==> src/rtl/tlk2711_pkg.sv <==
// tlk2711_pkg: 8b/10b control codes, fixed frame words and framer state encoding
// shared by the TLK2711 TX test-pattern generator.
package tlk2711_pkg;

    localparam logic [7:0] K27_7 = 8'hFB;
    localparam logic [7:0] K28_2 = 8'h5C;
    localparam logic [7:0] K28_5 = 8'hBC;
    localparam logic [7:0] K29_7 = 8'hFD;
    localparam logic [7:0] K30_7 = 8'hFE;
    localparam logic [7:0] D5_6  = 8'hC5;

    localparam logic [15:0] SYNC_WORD = {D5_6, K28_5};
    localparam logic [15:0] SOF_WORD  = {K28_2, K27_7};
    localparam logic [15:0] EOF_WORD  = {K29_7, K30_7};
    localparam logic [15:0] HEAD_0    = 16'hEB90;
    localparam logic [15:0] HEAD_1    = 16'hE116;
    localparam logic [15:0] FILE_END  = 16'h8101;

    typedef enum logic [3:0] {
        ST_IDLE,
        ST_SYNC,
        ST_SOF,
        ST_HEAD0,
        ST_HEAD1,
        ST_FEND,
        ST_LINE,
        ST_LEN,
        ST_DATA,
        ST_CSUM,
        ST_EOF,
        ST_GAP
    } tx_state_e;

endpackage

==> src/rtl/tlk2711_tx_test_gen.sv <==
// tlk2711_tx_test_gen: continuous test-frame generator for the TLK2711 parallel TX bus.
// The word selected by the current state is registered, so it reaches the pins one cycle later.
module tlk2711_tx_test_gen
    import tlk2711_pkg::*;
#(
    parameter int DATAWIDTH  = 16,
    parameter int SYNC_WORDS = 16,
    parameter int GAP_WORDS  = 256
) (
    input  logic                 clk,
    input  logic                 rst_n,
    input  logic                 i_soft_rst,
    input  logic                 i_test_ena,
    input  logic [DATAWIDTH-1:0] i_line_length,
    output logic [DATAWIDTH-1:0] o_2711_txd,
    output logic                 o_2711_tkmsb,
    output logic                 o_2711_tklsb,
    output logic                 o_busy,
    output logic [15:0]          o_frame_cnt
);

    localparam logic [15:0] SYNC_LAST = 16'(SYNC_WORDS - 1);
    localparam logic [15:0] GAP_LAST  = 16'(GAP_WORDS - 1);

    tx_state_e   state_q, state_d;
    logic [15:0] cnt_q, cnt_d;
    logic [15:0] len_q, len_d;
    logic [14:0] words_q, words_d;
    logic [15:0] csum_q, csum_d;
    logic [15:0] line_q, line_d;
    logic [15:0] frame_cnt_q, frame_cnt_d;
    logic [15:0] txd_q, txd_d;
    logic [1:0]  tk_q, tk_d;
    logic        busy_q, busy_d;

    always_comb begin
        state_d     = state_q;
        cnt_d       = cnt_q;
        len_d       = len_q;
        words_d     = words_q;
        csum_d      = csum_q;
        line_d      = line_q;
        frame_cnt_d = frame_cnt_q;
        txd_d       = SYNC_WORD;
        tk_d        = 2'b01;
        busy_d      = 1'b0;
        case (state_q)
            ST_IDLE: begin
                cnt_d   = '0;
                state_d = i_test_ena ? ST_SYNC : ST_IDLE;
            end
            ST_SYNC: begin
                cnt_d   = (cnt_q == SYNC_LAST) ? '0 : cnt_q + 16'd1;
                state_d = (cnt_q == SYNC_LAST) ? ST_SOF : ST_SYNC;
            end
            ST_SOF: begin
                txd_d   = SOF_WORD;
                tk_d    = 2'b11;
                busy_d  = 1'b1;
                len_d   = i_line_length;
                // Odd byte counts drop the trailing byte; zero still sends one word.
                words_d = (i_line_length[15:1] == '0) ? 15'd1 : i_line_length[15:1];
                csum_d  = '0;
                state_d = ST_HEAD0;
            end
            ST_HEAD0: begin
                txd_d   = HEAD_0;
                tk_d    = 2'b00;
                busy_d  = 1'b1;
                state_d = ST_HEAD1;
            end
            ST_HEAD1: begin
                txd_d   = HEAD_1;
                tk_d    = 2'b00;
                busy_d  = 1'b1;
                state_d = ST_FEND;
            end
            ST_FEND: begin
                txd_d   = FILE_END;
                tk_d    = 2'b00;
                busy_d  = 1'b1;
                csum_d  = csum_q + FILE_END;
                state_d = ST_LINE;
            end
            ST_LINE: begin
                txd_d   = line_q;
                tk_d    = 2'b00;
                busy_d  = 1'b1;
                csum_d  = csum_q + line_q;
                state_d = ST_LEN;
            end
            ST_LEN: begin
                txd_d   = len_q;
                tk_d    = 2'b00;
                busy_d  = 1'b1;
                csum_d  = csum_q + len_q;
                state_d = ST_DATA;
            end
            ST_DATA: begin
                txd_d   = cnt_q;
                tk_d    = 2'b00;
                busy_d  = 1'b1;
                csum_d  = csum_q + cnt_q;
                cnt_d   = (cnt_q == {1'b0, words_q - 15'd1}) ? '0 : cnt_q + 16'd1;
                state_d = (cnt_q == {1'b0, words_q - 15'd1}) ? ST_CSUM : ST_DATA;
            end
            ST_CSUM: begin
                txd_d   = csum_q;
                tk_d    = 2'b00;
                busy_d  = 1'b1;
                state_d = ST_EOF;
            end
            ST_EOF: begin
                txd_d       = EOF_WORD;
                tk_d        = 2'b11;
                busy_d      = 1'b1;
                line_d      = line_q + 16'd1;
                frame_cnt_d = line_q;
                cnt_d       = '0;
                state_d     = ST_GAP;
            end
            ST_GAP: begin
                cnt_d   = (cnt_q == GAP_LAST) ? '0 : cnt_q + 16'd1;
                state_d = (cnt_q != GAP_LAST) ? ST_GAP : (i_test_ena ? ST_SYNC : ST_IDLE);
            end
            default: state_d = ST_IDLE;
        endcase
        if (i_soft_rst) begin
            state_d     = ST_IDLE;
            cnt_d       = '0;
            len_d       = '0;
            words_d     = 15'd1;
            csum_d      = '0;
            line_d      = '0;
            frame_cnt_d = '0;
            txd_d       = SYNC_WORD;
            tk_d        = 2'b01;
            busy_d      = 1'b0;
        end
    end

    always_ff @(posedge clk or negedge rst_n) begin
        if (!rst_n) begin
            state_q     <= ST_IDLE;
            cnt_q       <= '0;
            len_q       <= '0;
            words_q     <= 15'd1;
            csum_q      <= '0;
            line_q      <= '0;
            frame_cnt_q <= '0;
            txd_q       <= SYNC_WORD;
            tk_q        <= 2'b01;
            busy_q      <= 1'b0;
        end else begin
            state_q     <= state_d;
            cnt_q       <= cnt_d;
            len_q       <= len_d;
            words_q     <= words_d;
            csum_q      <= csum_d;
            line_q      <= line_d;
            frame_cnt_q <= frame_cnt_d;
            txd_q       <= txd_d;
            tk_q        <= tk_d;
            busy_q      <= busy_d;
        end
    end

    assign o_2711_txd   = txd_q;
    assign o_2711_tkmsb = tk_q[1];
    assign o_2711_tklsb = tk_q[0];
    assign o_busy       = busy_q;
    assign o_frame_cnt  = frame_cnt_q;

endmodule
==> config.mk <==
export PLATFORM = ihp-sg13g2
export DESIGN_NAME = tlk2711_tx_test_gen
export DESIGN_NICKNAME = d
export VERILOG_FILES = /design/src/rtl/tlk2711_pkg.sv /design/src/rtl/tlk2711_tx_test_gen.sv
export SDC_FILE = /design/constraint.sdc
export NUM_CORES = 1
export LEC_CHECK = 0
export BUFFER_PORTS_ARGS = -buffer_cell sg13g2_buf_2
export CAP_MARGIN = 30
export CORE_ASPECT_RATIO = 0.5
export CORE_UTILIZATION = 50
export DETAILED_ROUTE_END_ITERATION = 16
export PLACE_DENSITY = 0.8
export SYNTH_ARGS = -nofsm -noshare
export SYNTH_HDL_FRONTEND = slang
export SYNTH_SLANG_ARGS = --single-unit
==> constraint.sdc <==
create_clock -name clk -period 2.4 [get_ports clk]
set_input_delay 0.48 -clock clk [delete_from_list [all_inputs] [get_ports clk]]
set_output_delay 0.48 -clock clk [all_outputs]
set_load 0.005 [all_outputs]
# Word-level counts from Yosys, hierarchy flattened
# Index checks and enable logic that the tools add are counted.
# W data, S select, Z words.
[word_totals]
regBits = 118
[op_classes]
add_sub_neg = 7
n_eq_ne = 15
muxes = 28
reduce_logical = 10
[ops]
columns = ["op", "n"]
rows = [
  ["$mux W16", 12],
  ["$pmux W16 S9", 1],
  ["$pmux W16 S5", 1],
  ["$pmux W16 S4", 1],
  ["$add A16 B16 Y16", 3],
  ["$pmux W4 S12", 1],
  ["$mux W15", 3],
  ["$add A16 B1 Y16 const B", 2],
  ["$add A16 B16 Y16 const B", 1],
  ["$eq A16 B15 Y1", 1],
  ["$eq A16 B4 Y1 const B", 1],
  ["$eq A16 B8 Y1 const B", 1],
  ["$eq A4 B3 Y1 const B", 4],
  ["$eq A4 B4 Y1 const B", 4],
  ["$ne A16 B8 Y1 const B", 1],
  ["$logic_not A15 Y1", 1],
  ["$sub A15 B1 Y15 const B", 1],
  ["$reduce_or A9 Y1", 1],
  ["$eq A4 B2 Y1 const B", 2],
  ["$mux W4", 2],
  ["$reduce_or A7 Y1", 1],
  ["$reduce_bool A6 Y1", 1],
  ["$reduce_bool A5 Y1", 1],
  ["$eq A4 B1 Y1 const B", 1],
  ["6 further kinds", 12],
]

# Depth between registers and ports, before layout
# Gate-level depths: netlist of the first run.
[logic_depth]
depth_word = 5
mapped_depth = 16
mapped_depth_nobuf = 12

# Worst setup path after synthesis of the first run
# OpenSTA, ideal clock, no wires.
[synth_timing]
path_kind = "flip-flop to flip-flop"
start = "reg state_q[0]"
end = "reg csum_q[14]"
setup_time_ps = 122
t_arrival_ps = 1909
required_ps = 2278
path_slack_ps = 369
path_stages_with_launch = 16
path_buffers = 3
path_cell_list = "dfrbpq_1 buf_8 or2_1 buf_4 nor3_2 nor4_1 or4_1 a221oi_1 a221oi_1 buf_4 a22oi_1 nand3_1 o21ai_1 xnor2_1 o21ai_1 nor2b_1"
[synth_via]
elab_chain_len = 3
word_cells_on_any_way = 8
classes_between = "5 x eq/ne; 2 x mux; 1 x reduce/logical"
[synth_rtl]
columns = ["item", "line_no", "rtl"]
rows = [
  ["start, declared", "tlk2711_tx_test_gen.sv:25", "tx_state_e state_q, state_d;"],
  ["start signal, assigned", "tlk2711_tx_test_gen.sv:155", "state_q <= state_d;"],
  ["$eq A4 B4 Y1 (tied with other cells)", "tlk2711_tx_test_gen.sv:47", "case (state_q)"],
  ["$pmux W16 S5", "tlk2711_tx_test_gen.sv:47", ""],
  ["$mux W16", "tlk2711_tx_test_gen.sv:128", "if (i_soft_rst) begin"],
  ["end signal, assigned", "tlk2711_tx_test_gen.sv:159", "csum_q <= csum_d;"],
  ["end, declared", "tlk2711_tx_test_gen.sv:29", "logic [15:0] csum_q, csum_d;"],
]
# Several ways; a longest one is shown, not always the timed one.
# A chain may end at the register's enable or synchronous reset.

# Final worst setup path of the first run
[layout_timing]
start = "reg state_q[2]"
end = "reg csum_q[11]"
# The elaborated chain is that of the path after synthesis.

==> results of run 1 <==
[tightest hold or removal path, delay by kind of cell, from the launching register on]
kind / cells / cell delay [ps]
AOI/OAI and AO/OA: 1 / 60
buffers and inverters: 1 / 30
DFF: 1 / 170
[state kept, by name (all words and copies together), names as in the netlist]
name	cells
o_frame_cnt	16
cnt_q	16
csum_q	16
o_busy	1
len_q	16
o_2711_txd	16
state_q	4
words_q	1
tk_q	2
line_q	16
[final cells by class]
cell class                      instances  area, um2
Clock buffer                           17        749
Inverter                               64        348
Multi-Input combinational cell        554       5490
Timing Repair Buffer                  143       1170
Fill cell                            1164       8850
Clock inverter                          8       43.5
Sequential cell                       104       5100
[stage by stage]
stage,hold slack (ps),setup TNS [ps]
finish,300,0
global route,312,0
CTS,302,0
detailed placement,292,-23.0
global placement,289,0
floorplan,284,0
[timing repair]
| action | CTS | global route |
|---|---|---|
| setup buffers | 2 | 17 |
| gates resized for setup | 1 | 11 |
| setup endpoints to repair | 3 | 17 |
| pin swaps | 1 | 11 |
[cells in the mapped netlist (all sizes together)]
| cell | number |
|---|---|
| nor3 | 35 |
| nor4 | 14 |
| and3 | 6 |
| nand4 | 15 |
| nor2 | 87 |
| nand2b | 18 |
| nand3b | 5 |
| xnor2 | 30 |
| or3 | 3 |
| inv | 64 |
| mux2 | 9 |
| or2 | 16 |
| nor2b | 17 |
| a22oi | 43 |
| or4 | 2 |
| a21o | 19 |
| o21ai | 48 |
| nand3 | 17 |
| buf | 58 |
| and2 | 20 |
| a21oi | 56 |
| dfrbpq | 104 |
| nand2 | 62 |
| a221oi | 8 |
| xor2 | 24 |
[layer usage]
metal | share of wire [%] | wire length, um | GRT usage [%] | vias to the layer above
Metal1 | - | - | - | 2925
Metal2 | 48 | 11400 | 21.5 | 2650
Metal3 | 47 | 11200 | 15.2 | 272
Metal4 | 5.6 | 1340 | 0.332 | 4
Metal5 | 0.25 | 61 | 0.0786 | -
[logic make-up after synthesis]
logic type      count (synthesis)
simple gates                  317
compound gates                174
buf+inv                       122
flops                         104
xor+xnor                       54
mux                             9
[worst paths after layout]
check | from | endpoint | slack [ps]
min | o_frame_cnt[10]$_DFFE_PN0P_ | o_frame_cnt[10]$_DFFE_PN0P_ | 300
min reg2reg | o_frame_cnt[10]$_DFFE_PN0P_ | o_frame_cnt[10]$_DFFE_PN0P_ | 300
max reg2reg | state_q[2]$_DFF_PN0_ | csum_q[11]$_DFFE_PN0P_ | 130
max in group asynchronous | rst_n | o_frame_cnt[3]$_DFFE_PN0P_ | 1310
min in group asynchronous | rst_n | len_q[6]$_DFFE_PN0P_ | 440
max | state_q[2]$_DFF_PN0_ | csum_q[11]$_DFFE_PN0P_ | 130
[power groups by stage]
stage	Combinational [mW]	Clock (mW)	Sequential, mW
3_5_place_dp	0.114	0	2.37
6_report	0.120	1.53	2.35
5_1_grt	0.131	1.61	2.35
3_3_place_gp	0.111	0	2.37
2_1_floorplan	0.0581	0	2.37
4_1_cts	0.115	1.55	2.35
==> reports/qor.yml, run 1 <==
power_mw: 4.00
drive_gt1_share_pct: 11.1
taps: 0
cts_buffers: 17
syn_area_per_cell_um2: 14.6
worst_pin_slew_ps: 515
p_clk_share_pct: 38.2
numPlacedInstances: 846
setup_slack_ps: 133
rows: 27
drtIter0Drc: 413
synthToLayoutAreaGrowth_pct: 13.2
min_period_over_period_pct: 94.4
synth_top_area_share_pct: 44.7
drt-wirelength-per-cell_um: 26.9
utilization_pct: 59.3
cts_tree: "built"
via_count: 5851
critPathBufInv: 2
ys_ff_latch: 104
final_common_cell: "dfrbpq_1"
postSynthCellCount: 780
wl_um: 24000
antenna_cells: 0
power_density_nw_per_um2: 310
yosys-top-cells-area: "dfrbpq_1 45%, nor2_1 5.4%, a21oi_1 4.5%"
dr.pass1.iters: 5
cp-start-kind: "register"
nets: 904
maxSlewHeadroom_pct: 79.4
yosys.cell_types.count: 33
power_frac_comb_pct: 3.0
io_buffer_count: 54
via_per_inst: 6.57
r2r_cells: 14
synth_compound_area_share_pct: 15.5
grt.total_usage_pct: 9.07
grt_pass1_vias: 5672
yosys-mux-area-fraction_pct: 1.43
synth_simple_gate_area_share_pct: 24.1
core_um2: 21800
path_cells: "or2_2, nor2_1, buf_1, nand2_1, o21ai_1, a22oi_1, a221oi_1, buf_2, o21ai_1, o21ai_1, nand2_1, a21oi_1, nand4_1, nand4_1"
antenna_found_initial: 0
die_w_um: 248
crit_path_max_fanout: 8
seq_area_frac_synth_pct: 44.7
grt_overflow: 0
yosysTopAreaCell: "dfrbpq_1"
finalSetupViolations: 0
yosysWarnings: 1
place_ws_ps: -11.9
cts_root_buf: "buf_8"
boundaryPins: 55
cp.arrival_ps: 2440
cp_num_cells: 14
dieArea_um2: 35200
netlist_area_um2: 11400
power.leakage_nw: 620
cts.sinks: 104
final_area_um2: 12900
cts_hold_buf: 0
drv_fanout: 1
clk_transition_reported_paths_ps: 30
endpoint_kind: "register"
worst-setup-path-type: "register to register"
dieHeight_um: 142
critPathMostFrequentCell: "o21ai_1"
intPower_mw: 3.40
insertion_delay_ps: 300
grt_max_degree: 17
post_dp_cell_area_um2: 11900
instances_no_fill: 890
status: "complete, but fails checks"
critPathRequiredTime_ps: 2580
hold_depth: 2
violations: "max-fanout violations"
slew_violations: 0
routabilityCongestion: 0.508
cp_slowest_stage_delay_ps: 220
period_needed_ps: 2270
critPathSlowestCell: "dfrbpq_1"
final_cell_mix: "103 x dfrbpq_1, 83 x nor2_1, 74 x buf_1"
switching_share_pct: 15.1
p_switching_uw: 606
cts_buffer_depth: 2
cap_violations: 0
synth_comb_area_leader: "simple AND/OR/NAND/NOR gates"
synth-xor-area-share_pct: 6.88
ir_drop_uv: 4590
htreeDepth: 4
drc: 0
min-delay-path-class: "register to register"
start_util_pct: 52.4
ant_nets: 0
grt_pass1_wl_um: 37500
hold_viol_final: 0
syn_nets: 800
path_delay_family: "compound AO/OA/AOI/OAI gates"
rsz0062_at_grt: "false"
hpwl_um: 18300
max_freq_mhz: 441
skew_ps: 3.10
seqPwrFrac_pct: 58.8
Note: power is estimated with default switching activity, not from simulation.
==> inputs of run 2 (changes only) <==
--- a/config.mk
+++ b/config.mk
@@ -9,6 +9,7 @@
 export CAP_MARGIN = 30
 export CORE_ASPECT_RATIO = 0.5
 export CORE_UTILIZATION = 50
+export CTS_BUF_LIST = sg13g2_buf_16
 export DETAILED_ROUTE_END_ITERATION = 16
 export PLACE_DENSITY = 0.8
 export SYNTH_ARGS = -nofsm -noshare
==> run 2 against run 1 <==
Net effect: the run still ends with max-fanout violations unresolved; die area is the same; sequential power is essentially flat; cell count grew 0.11%; flip-flop and latch count is the same; count of clock-buffer cells in the layout is the same; maximum frequency grew 0.56%; non-clock buffer count grew 1; critical path depth grew 1; clock power is essentially flat; cell area grew 0.22%; combinational power is essentially flat; critical path type unchanged; critical endpoint unchanged; largest cell class unchanged.
==> reports/qor.yml, run 2 (synthesized netlist as in run 1, its figures left out) <==
die_w_um: 248  # unchanged
period_needed_ps: 2250  # was 2270 ps
drv_fanout: 1  # unchanged
ant_nets: 0  # unchanged
instances_no_fill: 891  # was 890
grt_pass1_wl_um: 37500  # about the same
r2r_cells: 15  # was 14
critPathMostFrequentCell: "o21ai_1"  # unchanged
reg2reg_from: "state_q[3]$_DFF_PN0_"  # was state_q[2]$_DFF_PN0_
dieHeight_um: 142  # unchanged
slew_violations: 0  # unchanged
power_frac_comb_pct: 3.0  # about the same
cts_hold_buf: 0  # unchanged
endpoint_kind: "register"  # unchanged
dieArea_um2: 35200  # unchanged
place_ws_ps: -11.9  # unchanged
numPlacedInstances: 846  # unchanged
finalSetupTns_ps: 0  # unchanged
routabilityCongestion: 0.508  # unchanged
drtIter0Drc: 403  # was 413
power_density_nw_per_um2: 312  # was 310 nW/um2
violations: "max-fanout violations"  # unchanged
cts_tree: "built"  # unchanged
finalSetupViolations: 0  # unchanged
power.leakage_nw: 619  # was 620 nW
grt_overflow: 0  # unchanged
boundaryPins: 55  # unchanged
htreeDepth: 4  # unchanged
status: "complete, but fails checks"  # unchanged
setup_slack_ps: 146  # was 133 ps
min-delay-path-class: "register to register"  # unchanged
rows: 27  # unchanged
switching_share_pct: 15.0  # was 15.1%
rsz0062_at_grt: "false"  # unchanged
p_switching_uw: 604  # was 606 uW
seqPwrFrac_pct: 58.5  # was 58.8%
wl_metal4_um: 1270  # was 1340 um
intPower_mw: 3.42  # was 3.40 mW
cts_buffers: 17  # unchanged
io_buffer_count: 54  # unchanged
p_clk_share_pct: 38.6  # was 38.2%
utilization_pct: 59.4  # was 59.3%
worst-setup-path-type: "register to register"  # unchanged
worst_pin_slew_ps: 519  # was 515 ps
r2r_slack_ps: 150  # was 130 ps
start_util_pct: 52.4  # unchanged
hold_depth: 2  # unchanged
dr.pass1.iters: 4  # was 5
crit_path_max_fanout: 6  # was 8
cts_root_buf: "buf_16"  # was buf_8
cts.sinks: 104  # unchanged
power_mw: 4.03  # was 4.00 mW
insertion_delay_ps: 220  # was 300 ps
grt_max_degree: 17  # unchanged
max_freq_mhz: 444  # was 441 MHz
antenna_found_initial: 0  # unchanged
wl_um: 24000  # about the same
hp-start: "o_frame_cnt[10]$_DFFE_PN0P_"  # unchanged
via_per_inst: 6.55  # was 6.57
critPathSlowestCell: "dfrbpq_1"  # unchanged
ir_drop_uv: 4020  # was 4590 uV
drt-wirelength-per-cell_um: 26.9  # about the same
via_count: 5840  # was 5851
cp.arrival_ps: 2350  # was 2440 ps
final_cell_mix: "103 x dfrbpq_1, 83 x nor2_1, 75 x buf_1"  # was 103 x dfrbpq_1, 83 x nor2_1, 74 x buf_1
nets: 905  # was 904
final_common_cell: "dfrbpq_1"  # unchanged
maxSlewHeadroom_pct: 79.3  # was 79.4%
path_cells: "nand3b_1, buf_4, buf_2, a21oi_1, o21ai_1, o21ai_1, a22oi_1, a221oi_1, buf_2, o21ai_1, o21ai_1, nand2_1, a21oi_1, nand4_1, nand4_1"  # was or2_2, nor2_1, buf_1, nand2_1, o21ai_1, a22oi_1, a221oi_1, buf_2, o21ai_1, o21ai_1, nand2_1, a21oi_1, nand4_1, nand4_1
min_to: "o_frame_cnt[10]$_DFFE_PN0P_"  # unchanged
cp_slowest_stage_delay_ps: 230  # was 220 ps
regToRegEndpoint: "csum_q[11]$_DFFE_PN0P_"  # unchanged
min_period_over_period_pct: 93.9  # was 94.4%
holdWs_ps: 299  # was 300 ps
drive_gt1_share_pct: 11.1  # about the same
wl_metal3_um: 11100  # was 11200 um
skew_ps: 3.61  # was 3.10 ps
synthToLayoutAreaGrowth_pct: 13.5  # was 13.2%
fillCellCount: 1162  # was 1164
post_dp_cell_area_um2: 11900  # unchanged
hold_viol_final: 0  # unchanged
clk_transition_reported_paths_ps: 30  # about the same
drc: 0  # unchanged
core_um2: 21800  # unchanged
hpwl_um: 18300  # unchanged
final_area_um2: 12900  # about the same
grt.total_usage_pct: 9.08  # was 9.07%
cap_violations: 0  # unchanged
critPathRequiredTime_ps: 2500  # was 2580 ps
grt_pass1_vias: 5683  # was 5672
taps: 0  # unchanged
wl_metal2_um: 11500  # was 11400 um
cts_buffer_depth: 2  # unchanged
antenna_cells: 0  # unchanged
cp-start-kind: "register"  # unchanged
[run 2: cell count changes in the layout (fill, tap and decap cells not counted), sizes merged]
cell | previous run | this run
buf | 160 | 161
[run 2: final cells by class]
class	count	area, um2	share of cell area [%]
clock inverter	8	43.5	0.337
inverter	64	348	2.69
timing repair buffer	144	1180	9.09
sequential	104	5100	39.4
multi-input combinational	554	5490	42.5
clock buffer	17	771	5.96
[run 2: critical path: cells and delay by family, from the launching register on]
| kind | cells | cell delay, ps |
|---|---|---|
| buf+inv | 3 | 330 |
| compound gates | 8 | 1110 |
| flops | 1 | 230 |
| simple gates | 4 | 450 |
[run 2: timing repair]
action | 4_1_cts | 5_1_grt
setup endpoints to repair | 3 | 18
pin swaps | 1 | 12
setup buffers | 2 | 18
resized for setup | 1 | 11
[run 2: worst max-delay path by stage]
stage	startpoint	end	slack, ps
CTS	state_q[0]$_DFF_PN0_	line_q[15]$_DFFE_PN0P_	40
detailed placement	state_q[2]$_DFF_PN0_	csum_q[11]$_DFFE_PN0P_	-10
finish	state_q[3]$_DFF_PN0_	csum_q[11]$_DFFE_PN0P_	150
global route	state_q[3]$_DFF_PN0_	csum_q[11]$_DFFE_PN0P_	6
global placement	state_q[2]$_DFF_PN0_	csum_q[11]$_DFFE_PN0P_	100
floorplan	state_q[0]$_DFF_PN0_	csum_q[14]$_DFFE_PN0P_	370
[run 2: metal layers]
| layer | vias up | part of all wire (%) | GRT usage, % |
|---|---|---|---|
| Metal1 | 2923 | - | - |
| Metal2 | 2646 | 48 | 21.5 |
| Metal3 | 265 | 46 | 15.2 |
| Metal5 | - | 0.43 | 0.0786 |
| Metal4 | 6 | 5.3 | 0.242 |
[run 2: power groups by stage]
| stage | clock network, mW | registers (mW) | logic (mW) |
|---|---|---|---|
| after CTS | 1.57 | 2.35 | 0.114 |
| after floorplan | 0 | 2.37 | 0.0581 |
| after global routing | 1.63 | 2.35 | 0.132 |
| final | 1.55 | 2.35 | 0.121 |
| after global placement | 0 | 2.37 | 0.111 |
| after detailed placement | 0 | 2.37 | 0.114 |
==> inputs of run 3 (changes only) <==
--- a/config.mk
+++ b/config.mk
@@ -5,13 +5,14 @@
 export SDC_FILE = /design/constraint.sdc
 export NUM_CORES = 1
 export LEC_CHECK = 0
+export ABC_CLOCK_PERIOD_IN_PS = 2400
 export BUFFER_PORTS_ARGS = -buffer_cell sg13g2_buf_2
 export CAP_MARGIN = 30
 export CORE_ASPECT_RATIO = 0.5
 export CORE_UTILIZATION = 50
 export CTS_BUF_LIST = sg13g2_buf_16
 export DETAILED_ROUTE_END_ITERATION = 16
-export PLACE_DENSITY = 0.8
+export PLACE_DENSITY = 0.7
 export SYNTH_ARGS = -nofsm -noshare
 export SYNTH_HDL_FRONTEND = slang
 export SYNTH_SLANG_ARGS = --single-unit
==> run 3 against run 2 <==
Net effect: register-to-register slack got worse by 60 ps; cell count is 0.11% lower; the flow still finishes with violations (max-fanout violations); clock skew grew 1.9 ps; largest power group unchanged; power shrank 0.27%; wire length shrank 0.13%; critical path type unchanged; non-clock buffer count decreased by 1.
==> reports/qor.yml, run 3 (synthesized netlist as in run 1, its figures left out) <==
status: "complete, but fails checks"  # unchanged
violations: "max-fanout violations"  # unchanged
cts.sinks: 104  # unchanged
numPlacedInstances: 856  # was 846
intPower_mw: 3.42  # about the same
reg2reg_from: "state_q[3]$_DFF_PN0_"  # unchanged
finalSetupViolations: 0  # unchanged
nets: 904  # was 905
place_ws_ps: 70.2  # was -11.9 ps
cp_slowest_stage_delay_ps: 260  # was 230 ps
start_util_pct: 52.4  # unchanged
dr.pass1.iters: 5  # was 4
endpoint_kind: "register"  # unchanged
hpwl_um: 19000  # was 18300 um
critPathBufInv: 4  # was 3
p_clk_share_pct: 38.4  # was 38.6%
drtIter0Drc: 448  # was 403
grt.total_usage_pct: 9.30  # was 9.08%
worst_pin_slew_ps: 533  # was 519 ps
cp.arrival_ps: 2400  # was 2350 ps
final_common_cell: "dfrbpq_1"  # unchanged
p_switching_uw: 593  # was 604 uW
critPathRequiredTime_ps: 2490  # was 2500 ps
r2r_cells: 16  # was 15
grt_overflow: 0  # unchanged
power_density_nw_per_um2: 311  # was 312 nW/um2
boundaryPins: 55  # unchanged
setup_slack_ps: 88.2  # was 146 ps
antenna_cells: 0  # unchanged
min_period_over_period_pct: 96.3  # was 93.9%
cts_root_buf: "buf_16"  # unchanged
rows: 27  # unchanged
instances_no_fill: 890  # was 891
insertion_delay_ps: 220  # about the same
max_freq_mhz: 433  # was 444 MHz
cts_buffers: 17  # unchanged
min_to: "o_frame_cnt[2]$_DFFE_PN0P_"  # was o_frame_cnt[10]$_DFFE_PN0P_
switching_share_pct: 14.8  # was 15.0%
regToRegEndpoint: "csum_q[10]$_DFFE_PN0P_"  # was csum_q[11]$_DFFE_PN0P_
cts_buffer_depth: 2  # unchanged
core_um2: 21800  # unchanged
drive_gt1_share_pct: 10.6  # was 11.1%
via_per_inst: 6.51  # was 6.55
hp-start: "o_frame_cnt[2]$_DFFE_PN0P_"  # was o_frame_cnt[10]$_DFFE_PN0P_
cap_violations: 0  # unchanged
slew_violations: 0  # unchanged
crit_path_max_fanout: 6  # unchanged
skew_ps: 5.52  # was 3.61 ps
path_delay_family: "simple AND/OR/NAND/NOR gates"  # was compound AO/OA/AOI/OAI gates
drc: 0  # unchanged
maxSlewHeadroom_pct: 78.8  # was 79.3%
dieArea_um2: 35200  # unchanged
seqPwrFrac_pct: 58.6  # was 58.5%
cts_tree: "built"  # unchanged
path_cells: "buf_2, nand2b_2, nor3_2, nor4_1, or4_1, a221oi_1, a221oi_1, buf_2, buf_1, o21ai_1, buf_1, nand2_1, nand2_1, xor2_1, a21oi_1, o21ai_1"  # was nand3b_1, buf_4, buf_2, a21oi_1, o21ai_1, o21ai_1, a22oi_1, a221oi_1, buf_2, o21ai_1, o21ai_1, nand2_1, a21oi_1, nand4_1, nand4_1
wl_um: 24000  # about the same
rsz0062_at_grt: "true"  # was false
cp-start-kind: "register"  # unchanged
hold_viol_final: 0  # unchanged
power.leakage_nw: 615  # was 619 nW
grt_max_degree: 17  # unchanged
routabilityCongestion: 0.506  # was 0.508
antenna_found_initial: 0  # unchanged
drt-wirelength-per-cell_um: 26.9  # about the same
critPathSlowestCell: "or4_1"  # was dfrbpq_1
ant_nets: 0  # unchanged
taps: 0  # unchanged
htreeDepth: 4  # unchanged
synthToLayoutAreaGrowth_pct: 13.5  # about the same
final_cell_mix: "102 x dfrbpq_1, 85 x nor2_1, 78 x buf_1"  # was 103 x dfrbpq_1, 83 x nor2_1, 75 x buf_1
via_count: 5793  # was 5840
drv_fanout: 1  # unchanged
worst-setup-path-type: "register to register"  # unchanged
cts_hold_buf: 0  # unchanged
min-delay-path-class: "register to register"  # unchanged
dieHeight_um: 142  # unchanged
hold_depth: 2  # unchanged
io_buffer_count: 54  # unchanged
r2r_slack_ps: 90  # was 150 ps
ir_drop_uv: 4860  # was 4020 uV
period_needed_ps: 2310  # was 2250 ps
clk_transition_reported_paths_ps: 30  # about the same
grt_pass1_wl_um: 37900  # was 37500 um
grt_pass1_vias: 5745  # was 5683
fillCellCount: 1171  # was 1162
power_frac_comb_pct: 3.0  # about the same
die_w_um: 248  # unchanged
## run 3: cell count changes in the layout (fill, tap and decap cells not counted), sizes merged
| cell | previous run | this run |
|---|---|---|
| buf | 161 | 160 |
## run 3: worst max path at each step
stage                              start                     end  slack [ps]  depth (start not counted)
detailed placement  state_q[0]$_DFF_PN0_  csum_q[15]$_DFFE_PN0P_          70                         15
global placement    state_q[0]$_DFF_PN0_  csum_q[11]$_DFFE_PN0P_         170                         16
CTS                 state_q[0]$_DFF_PN0_  csum_q[15]$_DFFE_PN0P_          40                         15
global route        state_q[0]$_DFF_PN0_  csum_q[15]$_DFFE_PN0P_         -30                         15
finish              state_q[3]$_DFF_PN0_  csum_q[10]$_DFFE_PN0P_          90                         16
floorplan           state_q[0]$_DFF_PN0_  csum_q[14]$_DFFE_PN0P_         370                         15
## run 3: timing repair
item,CTS,global route
endpoints found under the setup margin,0,9
gates resized for setup,0,10
setup buffers,0,9
## run 3: layout make-up
class / instances / area [um2] / area share, %
multi-input cells: 554 / 5480 / 42.4
flip-flops and latches: 104 / 5100 / 39.4
repair buffers: 143 / 1180 / 9.14
clock buffers: 17 / 771 / 5.97
inverters: 64 / 348 / 2.70
clock inverters: 8 / 43.5 / 0.337
## run 3: power groups by stage
stage	combinational (mW)	sequential (mW)	clock (mW)
detailed placement	0.119	2.37	0
CTS	0.119	2.35	1.57
floorplan	0.0581	2.37	0
global placement	0.118	2.37	0
finish	0.121	2.35	1.54
global route	0.133	2.35	1.63
## run 3: per-stage QoR
stage / power, mW / utilization, % / instance area [um2] / hold slack (ps) / TNS, ps
after global routing: 4.11 / 59.4 / 12900 / 314 / -37.8
after floorplan: 2.43 / - / 11400 / 284 / 0
after detailed placement: 2.49 / 55.2 / 12000 / 295 / 0
after global placement: 2.49 / 55.2 / 12000 / 291 / 0
final: 4.02 / 59.4 / 12900 / 302 / 0
after CTS: 4.04 / 59.0 / 12800 / 303 / 0
## run 3: worst reg2reg max path, delay by kind of cell (launching register included)
| family | cells | stage delay, ps |
|---|---|---|
| xor gates and xnor gates | 1 | 130 |
| buffers and inverters | 4 | 440 |
| and+or+nand+nor | 6 | 740 |
| DFF | 1 | 220 |
| AOI/OAI and AO/OA | 5 | 660 |
## run 3: per-layer routing
layer   wire (um)  track usage (%)  up-vias
Metal1          -                -     2934
Metal2      11100             21.3     2649
Metal3      11600             16.3      207
Metal4       1200            0.140        3
Metal5         10                0        -
